**src/rtl/router_output_arbiter.sv**
```systemverilog
// ============================================================================
//  Module   : router_output_arbiter
//  Function : round-robin, packet-locked sharing of one output link among
//             NUM_PORTS input queues. Optional idle-owner timeout is enabled
//             by defining ROUTER_ARB_TIMEOUT_EN.
//  Revision : 1.0 - initial release
// ============================================================================
`default_nettype none

module router_output_arbiter #(
  parameter int NUM_PORTS      = 4,
  parameter int FLIT_WIDTH     = 64,
  parameter int TIMEOUT_CYCLES = 16
) (
  input  logic                            clk,
  input  logic                            rst_n,
  input  logic [NUM_PORTS-1:0]            in_valid,
  input  logic [NUM_PORTS*FLIT_WIDTH-1:0] in_flit,
  input  logic [NUM_PORTS-1:0]            in_last,
  output logic [NUM_PORTS-1:0]            in_ready,
  output logic                            out_valid,
  output logic [FLIT_WIDTH-1:0]           out_flit,
  output logic                            out_last,
  input  logic                            out_ready,
  output logic [$clog2(NUM_PORTS)-1:0]    out_src,
  output logic                            busy,
  output logic                            err_timeout
);

  localparam int c_PW = $clog2(NUM_PORTS);

  typedef enum logic [0:0] {
    S_IDLE   = 1'b0,
    S_LOCKED = 1'b1
  } state_t;

  state_t                r_state;
  logic [c_PW-1:0]       r_ptr;
  logic [c_PW-1:0]       r_owner;

  logic                  w_found;
  logic [c_PW-1:0]       w_winner;
  logic [c_PW-1:0]       w_next_ptr;
  logic [NUM_PORTS-1:0]  w_owner_onehot;
  logic [FLIT_WIDTH-1:0] w_owner_flit;
  logic                  w_owner_valid;
  logic                  w_owner_last;
  logic                  w_locked;
  logic                  w_xfer;

  // (base + off) mod NUM_PORTS without a divider; off is always < NUM_PORTS
  function automatic logic [c_PW-1:0] f_wrap(input logic [c_PW-1:0] base,
                                             input int unsigned     off);
    logic [c_PW:0] sum;
    sum = {1'b0, base} + (c_PW+1)'(off);
    if (sum >= (c_PW+1)'(NUM_PORTS)) begin
      sum = sum - (c_PW+1)'(NUM_PORTS);
    end
    return sum[c_PW-1:0];
  endfunction

  always_comb begin
    w_found  = 1'b0;
    w_winner = '0;
    for (int k = 0; k < NUM_PORTS; k++) begin
      if (!w_found && in_valid[f_wrap(r_ptr, k)]) begin
        w_found  = 1'b1;
        w_winner = f_wrap(r_ptr, k);
      end
    end
  end

  always_comb begin
    w_owner_onehot = '0;
    w_owner_flit   = '0;
    for (int i = 0; i < NUM_PORTS; i++) begin
      if (r_owner == c_PW'(i)) begin
        w_owner_onehot[i] = 1'b1;
        w_owner_flit      = in_flit[i*FLIT_WIDTH +: FLIT_WIDTH];
      end
    end
  end

  assign w_owner_valid = |(in_valid & w_owner_onehot);
  assign w_owner_last  = |(in_last & w_owner_onehot);
  assign w_locked      = (r_state == S_LOCKED);
  assign w_next_ptr    = f_wrap(r_owner, 1);

  // The link is a pure pass-through of the owner while locked; zero otherwise
  assign out_valid = w_locked & w_owner_valid;
  assign out_last  = w_locked & w_owner_last;
  assign out_flit  = w_locked ? w_owner_flit : '0;
  assign in_ready  = (w_locked & out_ready) ? w_owner_onehot : '0;
  assign out_src   = r_owner;
  assign busy      = w_locked;
  assign w_xfer    = out_valid & out_ready;

`ifdef ROUTER_ARB_TIMEOUT_EN
  localparam int c_CW = $clog2(TIMEOUT_CYCLES + 1);
  logic [c_CW-1:0] r_cnt;
  logic            r_err;
  assign err_timeout = r_err;
`else
  logic w_unused_cfg;
  assign w_unused_cfg = (TIMEOUT_CYCLES > 0);
  assign err_timeout  = 1'b0;
`endif

  always_ff @(posedge clk) begin
    if (!rst_n) begin
      r_state <= S_IDLE;
      r_ptr   <= '0;
      r_owner <= '0;
`ifdef ROUTER_ARB_TIMEOUT_EN
      r_cnt   <= '0;
      r_err   <= 1'b0;
`endif
    end else begin
`ifdef ROUTER_ARB_TIMEOUT_EN
      r_err <= 1'b0;
`endif
      case (r_state)
        S_IDLE: begin
          if (w_found) begin
            r_owner <= w_winner;
            r_state <= S_LOCKED;
`ifdef ROUTER_ARB_TIMEOUT_EN
            r_cnt   <= '0;
`endif
          end
        end
        S_LOCKED: begin
          if (w_xfer && out_last) begin
            r_state <= S_IDLE;
            r_ptr   <= w_next_ptr;
          end
`ifdef ROUTER_ARB_TIMEOUT_EN
          else if (w_owner_valid) begin
            r_cnt <= '0;
          end else if (r_cnt == c_CW'(TIMEOUT_CYCLES - 1)) begin
            // this silent cycle is the TIMEOUT_CYCLES-th: release the link
            r_state <= S_IDLE;
            r_ptr   <= w_next_ptr;
            r_err   <= 1'b1;
            r_cnt   <= '0;
          end else begin
            r_cnt <= r_cnt + c_CW'(1);
          end
`endif
        end
        default: r_state <= S_IDLE;
      endcase
    end
  end

endmodule

`default_nettype wire

```
**config.mk**
```make
export PLATFORM = asap7
export DESIGN_NAME = router_output_arbiter
export DESIGN_NICKNAME = d
export VERILOG_FILES = /design/src/rtl/router_output_arbiter.sv
export SDC_FILE = /design/constraint.sdc
export NUM_CORES = 1
export LEC_CHECK = 0
export ABC_AREA = 0
export BUFFER_PORTS_ARGS = -buffer_cell BUFx2_ASAP7_75t_R
export CORE_UTILIZATION = 28
export CORNER = BC
export DETAILED_ROUTE_END_ITERATION = 8
export GPL_ROUTABILITY_DRIVEN = 0
export GPL_TIMING_DRIVEN = 0
export REMOVE_ABC_BUFFERS = 1
export SYNTH_ARGS = -nofsm -noshare
export SYNTH_HDL_FRONTEND = slang
export SYNTH_SLANG_ARGS = --single-unit
```
**constraint.sdc**
```tcl
# times in ps, capacitances in fF
create_clock -name clk -period 214 [get_ports clk]
set_input_delay 21.4 -clock clk [delete_from_list [all_inputs] [get_ports clk]]
set_output_delay 21.4 -clock clk [all_outputs]
set_load 2 [all_outputs]
```
==> flow_metrics.tcl, run 1 <==
set metrics [dict create \
    worstMarginPinSlew_ps 50.11 \
    pin_count 341 \
    clkSinkCount 5 \
    antenna_cells 0 \
    ys_warn_count 1 \
    rows 47 \
    synth_top_area_share_pct 25.36 \
    crit_path_end_kind "output port" \
    drv_cap 0 \
    crit_type "reg -> out" \
    synth_common_cells "134 x AO21x1, 130 x AND2x2, 69 x OA211x2, 67 x OR2x2, 45 x BUFx2" \
    power.switching_mw 0.2875 \
    clk_pin_slew_ps 9 \
    grt_pass1_wl_um 3103 \
    swShare_pct 33.81 \
    ys_seq_area_share_pct 3.155 \
    synth_area_um2 46.22 \
    failed_checks "negative setup slack" \
    p_clk_share_pct 9.7 \
    max_freq_ghz 4.028 \
    cts_tree "built" \
    vias 6189 \
    synth_cells 500 \
    skew_ps 0.9127 \
    fillCellCount 912 \
    grt_overflow_total 0 \
    rsz0062_at_grt "true" \
    first_iter_violations 162 \
    holdBufCountCts 0 \
    dieArea_um2 220.4 \
    synthArstFlopShare_pct 0 \
    pre_cts_slack_ps -93.91 \
    clockRootBuffer "BUFx4" \
    wl_per_cell_um 2.360 \
    drive_gt1_share_pct 79.29 \
    cts_inserted_buffers 3 \
    grt_usage_pct 10.84 \
    synth.area.top_cells "AO21x1 25%, AND2x2 25%, OA211x2 17%" \
    ys_seq_elements 5 \
    core_um2 162.4 \
    path_max_fanout 8 \
    port_buffers 339 \
    die_width_um 14.85 \
    firstDrtPassIters 4 \
    status "finished, violations left" \
    post-synth-top-count-cell "AO21x1" \
    via_per_inst 6.626 \
    pwr-share-seq_pct 5.3 \
    start_kind "flop" \
    drtAntennaViolNets 0 \
    leakagePower_nw 72.28 \
    finalSetupViolCount 68 \
    die_h_um 14.85 \
    hold_class "in -> reg" \
    cp.arrival_ps 227 \
    area_delta_synth_final_pct 82.21 \
    worstHoldStart "rst_n" \
    yosysTopAreaCell "AO21x1" \
    hpwlAfterDp_um 1443 \
    irDropWorstVdd_v 0.003528 \
    clk_latency_ps 34 \
    required_ps 193 \
    grt_pass1_vias 5872 \
    fin_hold_ws_ps 3.611 \
    p_comb_share_pct 85.0 \
    period_share_pct 116.0 \
    synth_ff_type "DFFHQNx1" \
    syn_avg_cell_area_um2 0.09244 \
    slew_headroom_pct 84.34 \
    power_density_nw_per_um2 10100 \
    clock_path_buffers 2 \
    remaining_drc_errors 0 \
    grt_max_degree 70 \
    wirelength_um 2204 \
    htreeDepth 1 \
    p_int_mw 0.5628 \
    start_util_pct 28.46 \
    cp-startpoint "out_src[1]$_SDFFE_PN0P_" \
    synth.distinct_cells 24 \
    fin_nets 1108 \
    hold_violations 0 \
    drv_slew 0 \
    period_minus_slack_ps 248.3 \
    r2r_start "out_src[1]$_SDFFE_PN0P_" \
    worst_slack_ps -34.28 \
]
[state kept, by name, indices dropped and copies added, names as in the netlist]
register  count
out_src       2
r_ptr         2
busy          1
[layout make-up]
type | instances | area (um2) | area share, %
clock buffers | 4 | 0.5395 | 0.6406
multi-input cells | 431 | 42.94 | 50.99
well taps | 94 | 2.741 | 3.255
repair inverters | 3 | 0.3791 | 0.4501
inverters | 11 | 1.064 | 1.264
repair buffers | 385 | 34.99 | 41.55
tie cells | 1 | 0.04374 | 0.05194
flip-flops and latches | 5 | 1.516 | 1.801
[metal layers]
metal	wire [um]	vias to the layer above	part of all wire (%)	global-route usage [%]
M1	-	2415	-	-
M2	762	3015	35	22.53
M3	899	542	41	18.47
M4	305	217	14	5.799
M5	237	0	11	6.953
M6	0	0	0	0
M7	0	-	0	0
[power by group through the flow]
stage	logic (mW)	registers [mW]	clock network, mW
3_5_place_dp	0.575	0.0563	0
2_1_floorplan	0.371	0.0673	0
5_1_grt	0.749	0.0451	0.0842
3_3_place_gp	0.588	0.0752	0
6_report	0.723	0.0450	0.0826
4_1_cts	0.661	0.0444	0.0821
[placed cells by master (no fill, tap or decap), types with 2 or more instances in the layout]
cell type,n
BUFx6f,21
AND3x1,4
INVx6,2
BUFx4,7
DFFHQNx1,3
NOR2x1,5
BUFx2,276
NAND2x1,5
AO32x1,3
BUFx3,58
AND2x2,82
AO21x1,134
AND2x4,48
BUFx12f,17
OR3x1,3
OR2x2,67
DFFHQNx3,2
INVx1,8
OA211x2,69
OAI21x1,3
BUFx16f,4
OR4x1,3
AO21x2,2
BUFx4f,5
[path summary, 6_finish.rpt]
kind / end / slack [ps] / depth (start not counted)
max: out_flit[38] / -34 / 7
min: busy$_SDFF_PN0_ / 4 / 3
max reg2reg: r_ptr[1]$_SDFFE_PN0P_ / -10 / 8
min reg2reg: r_ptr[0]$_SDFFE_PN0P_ / 66 / 2
[what timing repair did]
item / CTS / global route
pin swaps: 23 / 21
setup endpoints to repair: 76 / 73
resized for setup: 101 / 95
gates cloned: 11 / 12
setup buffers: 14 / 7
[critical path, stage by stage, from the launching register on]
cell and delay (ps):
DFFHQNx3 56, BUFx12f 20, BUFx16f 20, AND2x4 17, AO21x1 15, OR2x2 15, OA211x2 25, BUFx3 14
[metrics by stage]
step           power [mW]  instances  util, %  instance area (um2)  setup TNS (ps)
2_1_floorplan      0.4386        448        -                42.18          -28133
3_3_place_gp       0.6633        881    42.88                69.63          -41500
3_5_place_dp       0.6315        887    44.02                71.49           -5204
4_1_cts            0.7874        916    48.41                78.62           -2090
5_1_grt            0.8782        934    51.85                84.21           -2036
6_report           0.8504        934    51.85                84.21           -1872
[logic make-up (layout without fill, tap and decap cells)]
logic type | count (synthesis) | in the layout | synth area share [%]
AO/OA/AOI/OAI | 212 | 212 | 44.98
XOR/XNOR | 1 | 1 | 0.3470
buffers and inverters | 63 | 403 | 9.905
flip-flops | 5 | 5 | 3.155
other | 1 | 1 | 0.09464
AND/OR/NAND/NOR | 218 | 218 | 41.51
Power figures use the tool's default switching activity.
==> run 2, diff against run 1 <==
--- a/config.mk
+++ b/config.mk
@@ -8,4 +8,5 @@
 export ABC_AREA = 0
 export BUFFER_PORTS_ARGS = -buffer_cell BUFx2_ASAP7_75t_R
+export CORE_MARGIN = 2.5
 export CORE_UTILIZATION = 28
 export CORNER = BC
==> constraint.sdc (replaced) <==
# times in ps, capacitances in fF
create_clock -name clk -period 214 [get_ports clk]
set_input_delay 10.7 -clock clk [delete_from_list [all_inputs] [get_ports clk]]
set_output_delay 10.7 -clock clk [all_outputs]
set_load 2 [all_outputs]
==> run 2 against run 1 <==
Effect of this change:
- via count shrank 2.7%
- maximum frequency grew 6.6%
- flip-flop and latch count is the same
- the flow still finishes with violations (negative setup slack)
- clock skew shrank 0.26 ps
- clock power shrank 35%
- critical path depth is the same
- worst hold slack gained 4.3 ps
==> flow_metrics.tcl, run 2 (same netlist as run 1, synthesis figures left out) <==
set metrics [dict create \
    status "finished, violations left" \
    failed_checks "negative setup slack" \
    dieArea_um2 318.5 \
    port_buffers 339 \
    p_clk_share_pct 6.8 \
    crit_chain "BUFx16f > BUFx16f > AND2x4 > AO21x1 > OR2x2 > OA211x2 > BUFx6f" \
    clk_pin_slew_ps 8 \
    power.switching_mw 0.2753 \
    cts_tree "built" \
    pin_count 341 \
    required_ps 203 \
    core_um2 159.0 \
    grt_overflow_total 0 \
    leakagePower_nw 65.01 \
    worstHoldStart "rst_n" \
    max_freq_ghz 4.294 \
    die_width_um 17.85 \
    fin_hold_ws_ps 7.898 \
    stdcell_count 918 \
    clk_latency_ps 34 \
    grt_busiest_layer "M2" \
    clock_path_buffers 2 \
    rsz0062_at_grt "true" \
    antenna_cells 0 \
    use_m3_pct 13.13 \
    drv_cap 0 \
    pwr-share-seq_pct 5.6 \
    remaining_drc_errors 0 \
    wl_per_cell_um 2.816 \
    via_per_inst 6.559 \
    crit_top_cell "BUFx16f" \
    drtAntennaViolNets 0 \
    path_delay_family "buffers and inverters" \
    hpwlAfterDp_um 1983 \
    drive_gt1_share_pct 78.93 \
    clkSinkCount 5 \
    skew_ps 0.6523 \
    slew_headroom_pct 82.21 \
    placed_cell_area_um2 71.75 \
    vias 6021 \
    die_h_um 17.85 \
    slowest_stage "DFFHQNx3" \
    period_share_pct 108.8 \
    worstMarginPinSlew_ps 56.93 \
    hold_class "in -> reg" \
    htreeDepth 1 \
    clockRootBuffer "BUFx4" \
    cpPeakStageDelay_ps 51 \
    area_delta_synth_final_pct 74.45 \
    crit_type "reg -> out" \
    pre_cts_slack_ps -92.46 \
    grt_util_m2_pct 14.29 \
    period_minus_slack_ps 232.9 \
    cp_num_buf_inv 3 \
    worst_slack_ps -18.86 \
    power_density_nw_per_um2 9905 \
    grt_use_m4_pct 9.425 \
    rows 46 \
    grt_pass1_wl_um 3549 \
    grt_pass1_vias 5768 \
    final_common_cell "BUFx2" \
    p_comb_share_pct 87.6 \
    drv_slew 0 \
    first_iter_violations 115 \
    cp.arrival_ps 222 \
    grt_usage_pct 9.054 \
    crit_path_end_kind "output port" \
    finalSetupViolCount 66 \
    p_int_mw 0.5232 \
    start_util_pct 29.08 \
    mostFrequentLayoutCells "287 x BUFx2, 134 x AO21x1, 118 x AND2x2, 69 x OA211x2, 67 x OR2x2" \
    finalInstanceArea_um2 80.63 \
    start_kind "flop" \
    cp-startpoint "out_src[1]$_SDFFE_PN0P_" \
    r2r_start "out_src[1]$_SDFFE_PN0P_" \
    swShare_pct 34.47 \
    wirelength_um 2585 \
    cts_inserted_buffers 3 \
    irDropWorstVdd_v 0.002189 \
    path_max_fanout 12 \
    firstDrtPassIters 4 \
    place_inst 886 \
    fin_nets 1094 \
    grt_max_degree 70 \
    hold_violations 0 \
]
## run 2: metrics by stage
| step | total power [mW] | TNS, ps | util (%) |
|---|---|---|---|
| final | 0.7986 | -897.1 | 50.72 |
| after global routing | 0.8314 | -1284 | 50.72 |
| after CTS | 0.7821 | -833.6 | 49.79 |
| after detailed placement | 0.6404 | -5270 | 45.14 |
| after global placement | 0.6674 | -41066 | 43.77 |
| after floorplan | 0.4386 | -27362 | - |
## run 2: power by group through the flow
stage | logic [mW] | registers (mW) | clock network (mW)
after global placement | 0.592 | 0.0753 | 0
after CTS | 0.683 | 0.0448 | 0.0539
final | 0.700 | 0.0451 | 0.0540
after floorplan | 0.371 | 0.0673 | 0
after detailed placement | 0.582 | 0.0581 | 0
after global routing | 0.729 | 0.0452 | 0.0573
## run 2: worst paths after layout
kind / to / slack, ps / cells after the start
worst max-delay path: out_flit[37] / -19 / 7
worst min-delay path: busy$_SDFF_PN0_ / 8 / 4
worst max register to register: r_ptr[0]$_SDFFE_PN0P_ / -0.3 / 8
worst min register to register: out_src[0]$_SDFFE_PN0P_ / 66 / 2
## run 2: cell type report
type	instances	area [um2]
Fill cell	990	78.32
Multi-Input combinational cell	431	40.84
Timing Repair Buffer	371	33.53
Tap cell	92	2.683
Sequential cell	5	1.516
Inverter	11	1.283
Clock buffer	4	0.3791
Timing Repair inverter	3	0.3499
Tie cell	1	0.04374
## run 2: worst register-to-register path: cells and delay by family (launching register included)
family / cells / stage delay [ps]
and+or+nand+nor: 1 / 25
buffers and inverters: 4 / 76
AOI/OAI and AO/OA: 3 / 59
DFF: 1 / 51
## run 2: repair_timing
item	4_1_cts	5_1_grt
cloned	8	3
setup buffers	9	7
hold buffers	1	0
endpoints found under the setup margin	77	69
gates resized for setup	132	16
hold endpoints to repair	1	0
pin swaps	1	3
## run 2: layer usage
| metal | part of all wire (%) | wire (um) |
|---|---|---|
| M2 | 28 | 732 |
| M3 | 34 | 873 |
| M4 | 20 | 520 |
| M5 | 18 | 459 |
| M6 | 0 | 0 |
| M7 | 0 | 0 |
==> run 3, diff against run 2 <==
GPL_TIMING_DRIVEN = not set   (was 0)
==> run 3 against run 2 <==
Effect of this change:
- the run still ends with negative setup slack unresolved
- core utilization rose by 0.36 points
- design area grew 0.71%
- first-iteration DRC count up 43%
- largest power group unchanged
==> flow_metrics.tcl, run 3 (same netlist as run 1, synthesis figures left out) <==
set metrics [dict create \
    crit_top_cell "BUFx12f" \
    place_inst 900 \
    worstHoldStart "rst_n" \
    crit_type "reg -> out" \
    firstDrtPassIters 3 \
    stdcell_count 926 \
    power_density_nw_per_um2 9867 \
    vias 5948 \
    final_common_cell "BUFx2" \
    clock_path_buffers 2 \
    max_freq_ghz 4.406 \
    status "finished, violations left" \
    irDropWorstVdd_v 0.002137 \
    cts_tree "built" \
    clkSinkCount 5 \
    antenna_cells 0 \
    clockRootBuffer "BUFx4" \
    wirelength_um 2487 \
    grt_pass1_wl_um 3477 \
    worstHoldEndpoint "busy$_SDFF_PN0_" \
    period_share_pct 106.1 \
    min_path_cells 4 \
    path_delay_family "buffers and inverters" \
    drv_slew 0 \
    post-route-util_pct 51.08 \
    drv_cap 0 \
    crit_path_end_kind "output port" \
    failed_checks "negative setup slack" \
    rrSetupSlack_ps -4 \
    clk_latency_ps 34 \
    grt_max_degree 43 \
    period_minus_slack_ps 227.0 \
    wl_per_cell_um 2.686 \
    worstMarginPinSlew_ps 95.47 \
    skew_ps 0.7779 \
    area_delta_synth_final_pct 75.68 \
    clk_pin_slew_ps 9 \
    drtAntennaViolNets 0 \
    r2r_cells 9 \
    hold_violations 0 \
    leakagePower_nw 66.82 \
    port_buffers 339 \
    cts_inserted_buffers 3 \
    mostFrequentLayoutCells "276 x BUFx2, 134 x AO21x1, 111 x AND2x2, 69 x OA211x2, 67 x OR2x2" \
    first_iter_violations 165 \
    required_ps 203 \
    finalSetupViolCount 68 \
    worst_slack_ps -12.95 \
    core_um2 159.0 \
    cp.arrival_ps 216 \
    rsz0062_at_grt "true" \
    die_width_um 17.85 \
    slowest_stage "DFFHQNx2" \
    pin_count 341 \
    grt_overflow_total 0 \
    grt_pass1_vias 5822 \
    dieArea_um2 318.5 \
    htreeDepth 1 \
    start_util_pct 29.08 \
    drive_gt1_share_pct 79.02 \
    rows 46 \
    cpPeakStageDelay_ps 48 \
    fin_nets 1102 \
    crit_chain "BUFx6f > BUFx12f > BUFx12f > AND2x2 > AO21x1 > OR2x2 > OA211x2 > BUFx3" \
    grt_usage_pct 8.776 \
    total_power_mw 0.8012 \
    path_max_fanout 10 \
    slew_headroom_pct 70.17 \
    via_per_inst 6.423 \
    rr_endpoint "r_ptr[0]$_SDFFE_PN0P_" \
    cp_num_buf_inv 4 \
    hold_class "in -> reg" \
    hpwlAfterDp_um 2030 \
    die_h_um 17.85 \
    remaining_drc_errors 0 \
    r2r_start "out_src[1]$_SDFFE_PN0P_" \
    start_kind "flop" \
]
run 3: timing repair:
action | in CTS | in global routing
gates cloned | 7 | 1
endpoints found under the setup margin | 64 | 66
hold buffers | 1 | 0
resized for setup | 149 | 27
hold endpoints to repair | 1 | 0
pin swaps | 18 | 16
setup buffers | 10 | 3
run 3: metal layers:
| layer | wire (um) | GRT usage, % | vias to the layer above |
|---|---|---|---|
| M7 | 0 | 0 | - |
| M6 | 0 | 0 | 0 |
| M5 | 425 | 8.700 | 6 |
| M4 | 490 | 9.084 | 242 |
| M3 | 865 | 13.12 | 490 |
| M2 | 705 | 13.81 | 2807 |
| M1 | - | - | 2403 |
run 3: metrics by stage:
stage	instance area [um2]	worst slack, ps	hold WS (ps)	TNS (ps)
2_1_floorplan	42.18	-391.9	9.766	-27362
4_1_cts	79.07	-8.186	5.784	-359.7
3_5_place_dp	71.92	17.88	29.69	0
5_1_grt	81.20	-17.16	6.642	-905.6
6_report	81.20	-12.95	6.181	-491.5
3_3_place_gp	71.92	19.19	30.25	0
run 3: worst register-to-register path, delay by kind of cell (launching register included):
kind | cells | stage delay, ps
AO/OA/AOI/OAI | 3 | 72
buffers and inverters | 4 | 62
flip-flops | 1 | 47
AND/OR/NAND/NOR | 2 | 33
run 3: how the worst max path moves through the flow:
stage / from / endpoint / slack (ps) / depth (start not counted)
6_report: out_src[1]$_SDFFE_PN0P_ / out_flit[20] / -13 / 8
4_1_cts: out_src[1]$_SDFFE_PN0P_ / out_flit[55] / -8 / 8
5_1_grt: out_src[1]$_SDFFE_PN0P_ / out_flit[26] / -17 / 8
2_1_floorplan: out_src[1]$_SDFFE_PN0P_ / r_ptr[0]$_SDFFE_PN0P_ / -392 / 5
3_5_place_dp: out_src[1]$_SDFFE_PN0P_ / out_flit[21] / 18 / 7
3_3_place_gp: out_src[1]$_SDFFE_PN0P_ / out_flit[2] / 19 / 6
run 3: area by class of cell:
| type | instances | area [um2] |
|---|---|---|
| fillers | 945 | 77.76 |
| multi-input cells | 431 | 41.25 |
| repair buffers | 381 | 34.64 |
| well taps | 92 | 2.683 |
| flip-flops and latches | 5 | 1.487 |
| inverters | 11 | 0.6269 |
| clock buffers | 4 | 0.3791 |
| repair inverters | 1 | 0.08748 |
| tie cells | 1 | 0.04374 |
run 3: where the power goes:
group,switching [mW],internal (mW),leakage (nW)
sequential,0.00501,0.0396,0.889
clock,0.0154,0.0391,0.272
combinational,0.251,0.450,65.7
